### src/rtl/trap_unit_pipe.sv
// trap_unit_pipe: PowerPC trap-condition evaluator (tw/twi/td/tdi) behind an
// elastic pipeline of STAGES entries with speculative flush.
// The compare runs on stage-0 operands and only the result travels further.
// Optional: define TRAP_UNIT_CAUSE_EN to add the trap_cause[0:4] output.
module trap_unit_pipe #(
    parameter int RS_ID_WIDTH = 5,
    parameter int XLEN        = 32,
    parameter int STAGES      = 2
) (
    input  logic                   clk,
    input  logic                   rst,
    input  logic                   flush,
    input  logic                   input_valid,
    output logic                   input_ready,
    input  logic [RS_ID_WIDTH-1:0] rs_id_in,
    input  logic [XLEN-1:0]        op1,
    input  logic [XLEN-1:0]        op2,
    input  logic [0:4]             to,
    input  logic                   word_mode,
    output logic                   output_valid,
    input  logic                   output_ready,
    output logic [RS_ID_WIDTH-1:0] rs_id_out,
    output logic                   trap
`ifdef TRAP_UNIT_CAUSE_EN
    ,
    output logic [0:4]             trap_cause
`endif
);

    if (XLEN != 32 && XLEN != 64) begin : g_bad_xlen
        $error("trap_unit_pipe: XLEN must be 32 or 64");
    end
    if (STAGES < 1 || STAGES > 8) begin : g_bad_stages
        $error("trap_unit_pipe: STAGES must be in 1..8");
    end

    // First stage that holds a compare result instead of operands.
    localparam int T0 = (STAGES == 1) ? 0 : 1;
`ifdef TRAP_UNIT_CAUSE_EN
    localparam int RW = 5;
`else
    localparam int RW = 1;
`endif

    // Per-condition matches (cond & to); MSB-first: [0]=lt s, [1]=gt s, [2]=eq, [3]=lt u, [4]=gt u.
    // Operands are widened by one bit so signed and unsigned compares share a form.
    function automatic logic [0:4] trap_match(input logic [XLEN-1:0] a, input logic [XLEN-1:0] b,
                                              input logic [0:4] t, input logic wm);
        logic [XLEN:0] as_x, bs_x, au_x, bu_x;
        logic slt, sgt, ult, ugt, eq;
        if (XLEN == 64 && wm) begin
            as_x = {{(XLEN-31){a[31]}}, a[31:0]};
            bs_x = {{(XLEN-31){b[31]}}, b[31:0]};
            au_x = {{(XLEN-31){1'b0}}, a[31:0]};
            bu_x = {{(XLEN-31){1'b0}}, b[31:0]};
        end else begin
            as_x = {a[XLEN-1], a};
            bs_x = {b[XLEN-1], b};
            au_x = {1'b0, a};
            bu_x = {1'b0, b};
        end
        slt = $signed(as_x) < $signed(bs_x);
        sgt = $signed(as_x) > $signed(bs_x);
        ult = au_x < bu_x;
        ugt = au_x > bu_x;
        eq  = au_x == bu_x;
        return {slt & t[0], sgt & t[1], eq & t[2], ult & t[3], ugt & t[4]};
    endfunction

    logic                   v       [STAGES];
    logic [RS_ID_WIDTH-1:0] tag     [STAGES];
    logic                   src_v   [STAGES];
    logic [RS_ID_WIDTH-1:0] src_tag [STAGES];
    logic [RW-1:0]          res_q   [T0:STAGES-1];
    logic [RW-1:0]          src_res [T0:STAGES-1];
    logic [STAGES-1:0]      en;
    logic [0:4]             match;
    logic [RW-1:0]          res;

    // Stage k may advance if any stage from k to the output is empty or the
    // consumer takes the head; bubbles therefore collapse.
    always_comb begin
        logic acc;
        acc = output_ready;
        en  = '0;
        for (int k = STAGES - 1; k >= 0; k--) begin
            acc   = acc | ~v[k];
            en[k] = acc;
        end
    end

    assign input_ready = en[0] & ~flush;

    if (STAGES == 1) begin : g_cmp_in
        assign match = trap_match(op1, op2, to, word_mode);
    end else begin : g_cmp_s0
        logic [XLEN-1:0] a_q, b_q;
        logic [0:4]      to_q;
        logic            wm_q;
        // Stage-0 operand payload, captured alongside the stage-0 tag.
        always_ff @(posedge clk) begin
            if (rst) begin
                a_q  <= '0;
                b_q  <= '0;
                to_q <= '0;
                wm_q <= 1'b0;
            end else if (en[0]) begin
                a_q  <= op1;
                b_q  <= op2;
                to_q <= to;
                wm_q <= word_mode;
            end
        end
        assign match = trap_match(a_q, b_q, to_q, wm_q);
    end

`ifdef TRAP_UNIT_CAUSE_EN
    assign res = match;
`else
    assign res = |match;
`endif

    for (genvar k = 0; k < STAGES; k++) begin : g_stage
        if (k == 0) begin : g_src
            assign src_v[k]   = input_valid;
            assign src_tag[k] = rs_id_in;
        end else begin : g_src
            assign src_v[k]   = v[k-1];
            assign src_tag[k] = tag[k-1];
        end

        // Valid and tag advance on enable; flush empties the stage.
        always_ff @(posedge clk) begin
            if (rst) begin
                v[k]   <= 1'b0;
                tag[k] <= '0;
            end else if (flush) begin
                v[k]   <= 1'b0;
            end else if (en[k]) begin
                v[k]   <= src_v[k];
                tag[k] <= src_tag[k];
            end
        end

        if (k == T0) begin : g_res
            assign src_res[k] = res;
        end else if (k > T0) begin : g_res
            assign src_res[k] = res_q[k-1];
        end

        if (k >= T0) begin : g_resq
            // Compare result rides along with the valid/tag of its stage.
            always_ff @(posedge clk) begin
                if (rst) res_q[k] <= '0;
                else if (en[k]) res_q[k] <= src_res[k];
            end
        end
    end

    assign output_valid = v[STAGES-1];
    assign rs_id_out    = tag[STAGES-1];
    assign trap         = |res_q[STAGES-1];
`ifdef TRAP_UNIT_CAUSE_EN
    assign trap_cause   = res_q[STAGES-1];
`endif

endmodule

### config.mk
export PLATFORM = ihp-sg13g2
export DESIGN_NAME = trap_unit_pipe
export DESIGN_NICKNAME = d
export VERILOG_FILES = /design/src/rtl/trap_unit_pipe.sv
export SDC_FILE = /design/constraint.sdc
export NUM_CORES = 1
export LEC_CHECK = 0
export BUFFER_PORTS_ARGS = -buffer_cell sg13g2_buf_2
export CAP_MARGIN = 20
export CORE_ASPECT_RATIO = 0.7
export CORE_MARGIN = 17
export CORE_UTILIZATION = 55
export CTS_BUF_LIST = sg13g2_buf_8
export CTS_CLUSTER_DIAMETER = 120
export DETAILED_ROUTE_END_ITERATION = 7
export PLACE_DENSITY = 0.8
export REMOVE_ABC_BUFFERS = 1
export SYNTH_ARGS = -nofsm -noshare
export SYNTH_HDL_FRONTEND = slang
export SYNTH_SLANG_ARGS = --single-unit
### constraint.sdc
create_clock -name clk -period 2 [get_ports clk]
set_input_delay 0.4 -clock clk [delete_from_list [all_inputs] [get_ports clk]]
set_output_delay 0.4 -clock clk [all_outputs]
set_load 0.01 [all_outputs]
==> impl_metrics.tcl, run 1 <==
set metrics [dict create \
    cp_max_fo 5 \
    slew_violations 0 \
    dp_slack_ns 0.216 \
    avgSynthCellArea_um2 14.7 \
    p_leak_nw 312 \
    antenna_found_initial 0 \
    grt_pass1_wl_mm 25.1 \
    die-height_um 135 \
    violations "max-fanout violations" \
    grt-ovfl-total 0 \
    yosysUniqueCellTypes 30 \
    ys_warn_count 1 \
    crit_arrival_ns 1.93 \
    clk_pin_slew_ns 0.03 \
    place.gp.congestion 0.493 \
    clock_latency_ns 0.24 \
    numCtsBuffers 17 \
    relSlewSlack_pct 87.7 \
    combPwrFrac_pct 7.9 \
    syn2layout_area_growth_pct 23.8 \
    post-route-period-util_pct 91.0 \
    reg2regPathDepth 9 \
    grt_pass1_vias 4193 \
    fin_area_mm2 0.00998 \
    postCtsSetupBuffers 0 \
    swShare_pct 17.2 \
    num_tap_cells 0 \
    yosysSeqAreaShare_pct 49.8 \
    max_stage_delay_ns 0.32 \
    routed_via_density 5.32 \
    setup_viol 0 \
    ios 88 \
    timing.final.ws_setup_ns 0.179 \
    cts_root_buf "buf_8" \
    critPathCaptureType "flop" \
    netlist_area_mm2 0.00806 \
    slowest_stage "nand4_1" \
    final_antenna_net_count 0 \
    synth_seq_cells 82 \
    finalHoldViolCount 0 \
    core_mm2 0.0142 \
    cts.sinks 82 \
    path_cells "xnor2_1 -> nand4_1 -> nor3_2 -> nand4_1 -> nor4_2 -> a21oi_2 -> o21ai_1 -> mux2_1 -> a21o_1" \
    pwr-share-seq_pct 63.0 \
    num_antenna_cells 0 \
    first_pass_iters 4 \
    maxCapViolCount 0 \
    drc 0 \
    fin_hold_ws_ns 0.297 \
    grt_max_degree 17 \
    dp_hpwl_mm 12.8 \
    vdd_ir_drop_max_mv 8.95 \
    die_w_um 179 \
    powerDensity_mw_per_mm2 373 \
    p_clk_share_pct 29.1 \
    max_freq_mhz 549 \
    crit_type "reg2reg" \
    rsz0062_at_grt "false" \
    worstPathRequired_ns 2.11 \
    post_route_cells_drive_above_1_share_pct 14.6 \
    cts-resized-gates 0 \
    power.switching_uw 640 \
    fin_skew_ns 0.0137 \
    drt_iter0_drc 218 \
    port_buffers 86 \
    drv_fanout 1 \
    syn_inst 547 \
    dr_total_vias 4022 \
    dpl-instance-area_mm2 0.00950 \
    fin_nets 824 \
    initial_core_util_pct 57.0 \
    min_period_ns 1.82 \
    p_int_mw 3.08 \
    ctsHoldBuffers 0 \
    utilization_pct 70.5 \
    clk_path_buf_depth 2 \
    wire_per_inst_um 20.6 \
    dieArea_mm2 0.0242 \
    worst_pin_slew_ns 0.309 \
    worstHoldPathCells 2 \
    crit_top_cell "nand4_1" \
    htree_num_levels 4 \
    status "finished with violations" \
    rows 26 \
    critPathLaunchType "flop" \
    cts_tree "built" \
    gr-usage-all-layers_pct 9.04 \
    wirelength_mm 15.6 \
    hold_class "reg2reg" \
]
-- critical path: cells and delay by family (launching register included) --
family | cells | cell delay, ns
AO/OA/AOI/OAI | 3 | 0.28
XOR/XNOR | 1 | 0.12
flip-flops | 1 | 0.24
multiplexers | 1 | 0.12
AND/OR/NAND/NOR | 4 | 0.95
-- stage by stage --
step | cells | setup TNS (ns) | power (mW)
after CTS | 756 | 0 | 3.73
after global placement | 725 | 0 | 2.64
after floorplan | 599 | -2.82 | 2.52
final | 756 | 0 | 3.72
after detailed placement | 725 | 0 | 2.65
after global routing | 756 | 0 | 3.85
-- registers in the layout (all words and copies together) (netlist names) --
register	flops
v	2
res_q	1
g_cmp_s0.to_q	5
tag	10
g_cmp_s0.a_q	32
g_cmp_s0.b_q	32
-- cell usage after synthesis --
library cell  count  area (µm²)
a21oi_1          86         780
o21ai_1          22         200
nor4_2            2        43.5
nor3_1            6        54.4
buf_1            27         196
xor2_1            4        58.1
a221oi_1         11         160
mux2_1            2        36.3
nand2b_2          1        14.5
a22oi_1           2        21.7
nand3b_1          2        25.4
dfrbpq_1         82        4020
nand3_1           4        36.3
and2_1            3        27.2
nor3_2            1        16.3
or2_1             3        27.2
buf_4             1        14.5
nand2_1         160        1160
nor2b_1          36         327
xnor2_1           6        87.1
a21oi_2           1        14.5
or3_1             2        25.4
buf_2             1        9.07
a21o_1            4        50.8
nor4_1           11         120
inv_1            17        92.5
nand2b_1         30         272
nor2_1           11        79.8
nand4_1           8        87.1
tiehi             1        7.26
-- final timing paths --
| path | startpoint | endpoint | slack [ns] |
|---|---|---|---|
| max reg2reg | g_cmp_s0.a_q[27]$_SDFFE_PP0P_ | res_q[1]$_DFFE_PP_ | 0.18 |
| min reg2reg | g_cmp_s0.to_q[3]$_SDFFE_PP0P_ | g_cmp_s0.to_q[3]$_SDFFE_PP0P_ | 0.30 |
| min | g_cmp_s0.to_q[3]$_SDFFE_PP0P_ | g_cmp_s0.to_q[3]$_SDFFE_PP0P_ | 0.30 |
| max | g_cmp_s0.a_q[27]$_SDFFE_PP0P_ | res_q[1]$_DFFE_PP_ | 0.18 |
-- area by class of cell --
cell class	instances	area [µm²]
clock buffers	17	401
clock inverters	14	76.2
fillers	691	4170
inverters	17	92.5
multi-input cells	418	3720
flip-flops and latches	82	4020
tie cells	82	595
repair buffers	126	1070
-- power by group through the flow --
stage / sequential (mW) / clock, mW / combinational (mW)
after global placement: 2.36 / 0 / 0.276
after global routing: 2.35 / 1.17 / 0.330
after detailed placement: 2.36 / 0 / 0.288
final: 2.34 / 1.08 / 0.293
after CTS: 2.34 / 1.10 / 0.290
after floorplan: 2.35 / 0 / 0.172
-- routing by layer --
layer / GRT usage, % / wire [µm] / vias to the layer above
Metal2: 23.2 / 8470 / 1719
Metal1: - / - / 2220
Metal3: 14.0 / 6640 / 83
Metal4: 0 / 480 / 0
Metal5: 0 / 0 / -
-- logic make-up after synthesis --
group | count (synthesis) | synth area share, %
DFF | 82 | 49.8
muxes | 2 | 0.450
AOI/OAI and AO/OA | 126 | 15.2
other | 1 | 0.0900
xor gates and xnor gates | 10 | 1.80
and+or+nand+nor | 280 | 28.7
buffers and inverters | 46 | 3.87
-- cell usage in the layout (no fill, tap or decap), types with 3 or more instances in the layout --
| master | n |
|---|---|
| nand2_1 | 160 |
| buf_2 | 88 |
| a21oi_1 | 86 |
| dfrbpq_1 | 82 |
| tiehi | 82 |
| buf_1 | 38 |
| nor2b_1 | 36 |
| inv_1 | 31 |
| nand2b_1 | 30 |
| o21ai_1 | 22 |
| buf_8 | 17 |
| nor2_1 | 11 |
| nor4_1 | 11 |
| a221oi_1 | 11 |
| nand4_1 | 8 |
| nor3_1 | 6 |
| xnor2_1 | 6 |
| xor2_1 | 4 |
| nand3_1 | 4 |
| a21o_1 | 4 |
| and2_1 | 3 |
| or2_1 | 3 |
Note: power is estimated with default switching activity, not from simulation.
==> run 2: changes to the inputs <==
--- a/config.mk
+++ b/config.mk
@@ -13,6 +13,7 @@
 export CTS_BUF_LIST = sg13g2_buf_8
 export CTS_CLUSTER_DIAMETER = 120
 export DETAILED_ROUTE_END_ITERATION = 7
+export HOLD_SLACK_MARGIN = 0.1
 export PLACE_DENSITY = 0.8
 export REMOVE_ABC_BUFFERS = 1
 export SYNTH_ARGS = -nofsm -noshare
==> constraint.sdc (replaced) <==
create_clock -name clk -period 1.9 [get_ports clk]
set_input_delay 0.38 -clock clk [delete_from_list [all_inputs] [get_ports clk]]
set_output_delay 0.38 -clock clk [all_outputs]
set_load 0.01 [all_outputs]
==> run 2 against run 1 <==
  * Worst hold slack worse by 0.0044 ns
  * Critical endpoint unchanged
  * Highest routed layer unchanged
  * The flow still finishes with violations (max-fanout violations)
  * Critical path depth is 1 higher
  * Total power is 5.4% higher
==> impl_metrics.tcl, run 2 (synthesis results as in run 1) <==
set metrics [dict create \
    cp_max_fo 6 \
    numCtsBuffers 17 \
    place.gp.congestion 0.493 \
    wire_per_inst_um 20.2 \
    p_int_mw 3.24 \
    setup_viol 0 \
    dpl-instance-area_mm2 0.00949 \
    grt_max_degree 17 \
    hold_start "g_cmp_s0.to_q[3]$_SDFFE_PP0P_" \
    antenna_found_initial 0 \
    num_antenna_cells 0 \
    min_period_ns 1.71 \
    finalHoldViolCount 0 \
    fin_nets 823 \
    rows 26 \
    dr_total_vias 3986 \
    post_route_cells_drive_above_1_share_pct 14.4 \
    first_pass_iters 6 \
    worstHoldPathCells 2 \
    grt_pass1_vias 4194 \
    cts-resized-gates 0 \
    critPathCaptureType "flop" \
    powerDensity_mw_per_mm2 393 \
    core_mm2 0.0142 \
    crit_arrival_ns 1.82 \
    die-height_um 135 \
    pwr-share-seq_pct 62.9 \
    final_antenna_net_count 0 \
    hold-path-endpoint "g_cmp_s0.to_q[3]$_SDFFE_PP0P_" \
    relSlewSlack_pct 91.4 \
    reg2regPathDepth 10 \
    final_cell_mix "nand2_1 (160), buf_2 (87), a21oi_1 (86)" \
    clk_path_buf_depth 2 \
    cts_tree "built" \
    timing.rr.start "g_cmp_s0.a_q[27]$_SDFFE_PP0P_" \
    fin_skew_ns 0.00221 \
    routed_via_density 5.28 \
    die_w_um 179 \
    slew_violations 0 \
    status "finished with violations" \
    max_freq_mhz 584 \
    fin_total_pwr_mw 3.92 \
    violations "max-fanout violations" \
    initial_core_util_pct 57.0 \
    worst_pin_slew_ns 0.216 \
    final_common_cell "nand2_1" \
    wirelength_mm 15.2 \
    num_tap_cells 0 \
    drv_fanout 1 \
    postCtsSetupBuffers 0 \
    post-route-period-util_pct 90.1 \
    power.switching_uw 677 \
    maxCapViolCount 0 \
    dieArea_mm2 0.0242 \
    largestRegisters "g_cmp_s0.a_q x32, g_cmp_s0.b_q x32, tag x10" \
    rr_endpoint "res_q[1]$_DFFE_PP_" \
    p_clk_share_pct 29.2 \
    port_buffers 86 \
    hold_class "reg2reg" \
    fin_cells 755 \
    drc 0 \
    ctsHoldBuffers 0 \
    p_leak_nw 312 \
    dp.cells 724 \
    clk_pin_slew_ns 0.03 \
    dp_hpwl_mm 12.6 \
    combPwrFrac_pct 7.8 \
    worstPathRequired_ns 2.01 \
    clock_latency_ns 0.23 \
    drt_iter0_drc 187 \
    crit_type "reg2reg" \
    gr-usage-all-layers_pct 8.85 \
    critPathLaunchType "flop" \
    cts_root_buf "buf_8" \
    htree_num_levels 4 \
    rrSetupSlack_ns 0.19 \
    setup_tns_ns 0 \
    vdd_ir_drop_max_mv 4.79 \
    swShare_pct 17.3 \
    fin_area_mm2 0.00997 \
    grt_pass1_wl_mm 24.7 \
    rsz0062_at_grt "false" \
    grt-ovfl-total 0 \
    ios 88 \
    cts.sinks 82 \
    syn2layout_area_growth_pct 23.7 \
]
==> run 2: cell count changes in the layout (fill, tap and decap cells not counted) <==
cell   previous run  this run
buf_2            88        87
==> run 2: critical path: stages (launching register included) <==
cell      delay (ns)
dfrbpq_1        0.23
xnor2_1         0.12
nand4_1         0.21
nor3_2          0.17
nand4_1         0.13
buf_1           0.15
nor4_2          0.23
a21oi_2         0.11
o21ai_1         0.05
mux2_1          0.11
a21o_1          0.10
==> run 2: power groups by stage <==
stage | Clock, mW | Sequential, mW | Combinational, mW
after global routing | 1.24 | 2.47 | 0.345
after global placement | 0 | 2.48 | 0.291
after floorplan | 0 | 2.47 | 0.181
after CTS | 1.17 | 2.47 | 0.303
after detailed placement | 0 | 2.49 | 0.301
final | 1.15 | 2.47 | 0.306
==> run 2: cell type report <==
type / count / area (µm²)
Clock buffer: 17 / 401
Clock inverter: 14 / 76.2
Fill cell: 704 / 4180
Inverter: 17 / 92.5
Multi-Input combinational cell: 418 / 3720
Sequential cell: 82 / 4020
Tie cell: 82 / 595
Timing Repair Buffer: 125 / 1070
==> run 2: how the worst max path moves through the flow <==
stage	start	to	slack, ns	cells past startpoint
after detailed placement	g_cmp_s0.a_q[27]$_SDFFE_PP0P_	res_q[1]$_DFFE_PP_	0.21	10
after CTS	g_cmp_s0.a_q[27]$_SDFFE_PP0P_	res_q[1]$_DFFE_PP_	0.18	10
final	g_cmp_s0.a_q[27]$_SDFFE_PP0P_	res_q[1]$_DFFE_PP_	0.19	10
after global placement	g_cmp_s0.a_q[27]$_SDFFE_PP0P_	res_q[1]$_DFFE_PP_	0.25	10
after floorplan	output_ready	input_ready	-0.61	4
after global routing	g_cmp_s0.b_q[24]$_SDFFE_PP0P_	res_q[1]$_DFFE_PP_	0.07	10
==> run 2: metal layers <==
layer	vias up	global-route usage, %	wire length [µm]	share of wire [%]
Metal1	2225	-	-	-
Metal2	1699	22.1	8180	54
Metal4	0	0.114	349	2.3
Metal3	62	14.1	6710	44
Metal5	-	0	0	0
==> run 2: through the flow <==
stage	util [%]	worst slack, ns	hold WS (ns)
5_1_grt	70.5	0.0690	0.301
2_1_floorplan	-	-0.613	0.264
3_5_place_dp	67.1	0.207	0.286
4_1_cts	70.5	0.177	0.294
3_3_place_gp	67.1	0.253	0.287
6_report	70.5	0.188	0.293
==> run 3: changes to the inputs <==
--- a/config.mk
+++ b/config.mk
@@ -15,7 +15,7 @@
 export DETAILED_ROUTE_END_ITERATION = 7
 export HOLD_SLACK_MARGIN = 0.1
 export PLACE_DENSITY = 0.8
-export REMOVE_ABC_BUFFERS = 1
+export SETUP_SLACK_MARGIN = 0.5
 export SYNTH_ARGS = -nofsm -noshare
 export SYNTH_HDL_FRONTEND = slang
 export SYNTH_SLANG_ARGS = --single-unit
==> run 3 against run 2 <==
  * The flow still finishes with violations (max-fanout violations)
  * Clock-buffer cell count unchanged
  * Total power up 1.2%
  * Final area up 2.9%
  * Setup slack better by 0.12 ns
  * Utilization up 2.0 points
  * Via count up 5.9%
  * Worst hold slack better by 0.0034 ns
  * Flip-flop and latch count unchanged
  * Critical path type unchanged
  * Critical endpoint unchanged
==> impl_metrics.tcl, run 3 (synthesis results as in run 1) <==
set metrics [dict create \
    clock_latency_ns 0.23 \
    num_antenna_cells 0 \
    final_cell_mix "nand2_1 (159), buf_2 (89), a21oi_1 (85)" \
    gr-usage-all-layers_pct 9.39 \
    crit_arrival_ns 1.70 \
    grt_pass1_wl_mm 26.3 \
    worstPathRequired_ns 2.01 \
    final_antenna_net_count 0 \
    fill_cells 681 \
    place.gp.congestion 0.511 \
    fin_cells 775 \
    initial_core_util_pct 57.0 \
    wire_per_inst_um 21.1 \
    wl_metal4_um 619 \
    die-height_um 135 \
    slowest_stage "nand3_1" \
    cts_tree "built" \
    drc 0 \
    dpl-instance-area_mm2 0.00951 \
    critPathLaunchType "flop" \
    max_freq_mhz 628 \
    post_route_cells_drive_above_1_share_pct 18.5 \
    fin_nets 843 \
    worstHoldPathCells 2 \
    violations "max-fanout violations" \
    max_stage_delay_ns 0.25 \
    antenna_found_initial 0 \
    vdd_ir_drop_max_mv 3.99 \
    grt_max_degree 17 \
    first_pass_iters 4 \
    dr_wl_metal3_mm 7.04 \
    drt_iter0_drc 256 \
    htree_num_levels 4 \
    cp_max_fo 4 \
    die_w_um 179 \
    rsz0062_at_grt "true" \
    largestRegisters "g_cmp_s0.a_q x32, g_cmp_s0.b_q x32, tag x10" \
    powerDensity_mw_per_mm2 386 \
    cts_root_buf "buf_8" \
    clk_pin_slew_ns 0.03 \
    status "finished with violations" \
    finalHoldViolCount 0 \
    routed_via_density 5.45 \
    drv_fanout 1 \
    clk_path_buf_depth 2 \
    cp.depth 9 \
    path_cells "nand2b_2 -> buf_1 -> nand4_1 -> nand3_1 -> nor4_1 -> o21ai_1 -> a221oi_1 -> mux2_1 -> a21o_1" \
    fin_hold_ws_ns 0.296 \
    reg2regPathDepth 9 \
    dr_total_vias 4222 \
    wirelength_mm 16.3 \
    critPathCaptureType "flop" \
    core_mm2 0.0142 \
    dieArea_mm2 0.0242 \
    fin_area_mm2 0.0103 \
    crit_buf_inv 1 \
    wirelength_metal2_mm 8.59 \
    setup_viol 0 \
    ctsHoldBuffers 0 \
    crit_family "simple AND/OR/NAND/NOR gates" \
    final_common_cell "nand2_1" \
    crit_type "reg2reg" \
    syn2layout_area_growth_pct 27.3 \
    slew_violations 0 \
    setup_tns_ns 0 \
    port_buffers 86 \
    grt_pass1_vias 4450 \
    numCtsBuffers 17 \
    hold_class "reg2reg" \
    dp.cells 726 \
    p_leak_nw 297 \
    rows 26 \
    grt-ovfl-total 0 \
    maxCapViolCount 0 \
    worst_pin_slew_ns 0.277 \
    utilization_pct 72.5 \
    relSlewSlack_pct 89.0 \
    num_tap_cells 0 \
    fin_skew_ns 0.00403 \
    ios 88 \
    post-route-period-util_pct 83.8 \
    cts.sinks 82 \
    min_period_ns 1.59 \
    dp_hpwl_mm 12.8 \
]
-- run 3: worst reg2reg max path, delay by kind of cell (launching register included) --
kind / cells / stage delay (ns)
AO/OA/AOI/OAI: 3 / 0.41
buffers and inverters: 1 / 0.07
flip-flops: 1 / 0.18
multiplexers: 1 / 0.20
AND/OR/NAND/NOR: 4 / 0.61
-- run 3: what timing repair did --
action / in CTS / in global routing
setup buffers: 12 / 6
resized for setup: 23 / 11
pin swaps: 11 / 11
setup endpoints to repair: 2 / 3
-- run 3: layout make-up --
class	instances	area [µm²]	area share, %
tie cells	82	595	5.80
flip-flops and latches	82	4050	39.4
inverters	17	94.3	0.920
clock buffers	17	401	3.91
multi-input cells	418	3830	37.4
clock inverters	14	76.2	0.743
repair buffers	145	1210	11.8
-- run 3: per-layer routing --
layer	global-route usage, %	vias up	part of all wire, %
Metal1	-	2264	-
Metal3	14.7	110	43
Metal2	23.7	1841	53
Metal5	0	-	0.49
Metal4	0.246	7	3.8
-- run 3: report_power, final --
group | switching [mW] | total, mW | internal, mW
clock | 0.483 | 1.16 | 0.674
combinational | 0.173 | 0.331 | 0.158
sequential | 0.0491 | 2.48 | 2.43
total | 0.704 | 3.96 | 3.26
-- run 3: through the flow --
stage / power [mW] / worst slack [ns]
after detailed placement: 2.79 / 0.247
after CTS: 3.97 / 0.355
after floorplan: 2.67 / 0.497
after global routing: 4.10 / 0.210
after global placement: 2.78 / 0.306
final: 3.96 / 0.308
-- run 3: worst paths after layout --
check                           slack [ns]                          start                 endpoint
worst max-delay path                  0.31  g_cmp_s0.a_q[30]$_SDFFE_PP0P_       res_q[1]$_DFFE_PP_
worst min-delay path                  0.30        tag[0][3]$_SDFFCE_PN0P_  tag[1][3]$_SDFFCE_PN0P_
worst max register to register        0.31  g_cmp_s0.a_q[30]$_SDFFE_PP0P_       res_q[1]$_DFFE_PP_
worst min register to register        0.30        tag[0][3]$_SDFFCE_PN0P_  tag[1][3]$_SDFFCE_PN0P_
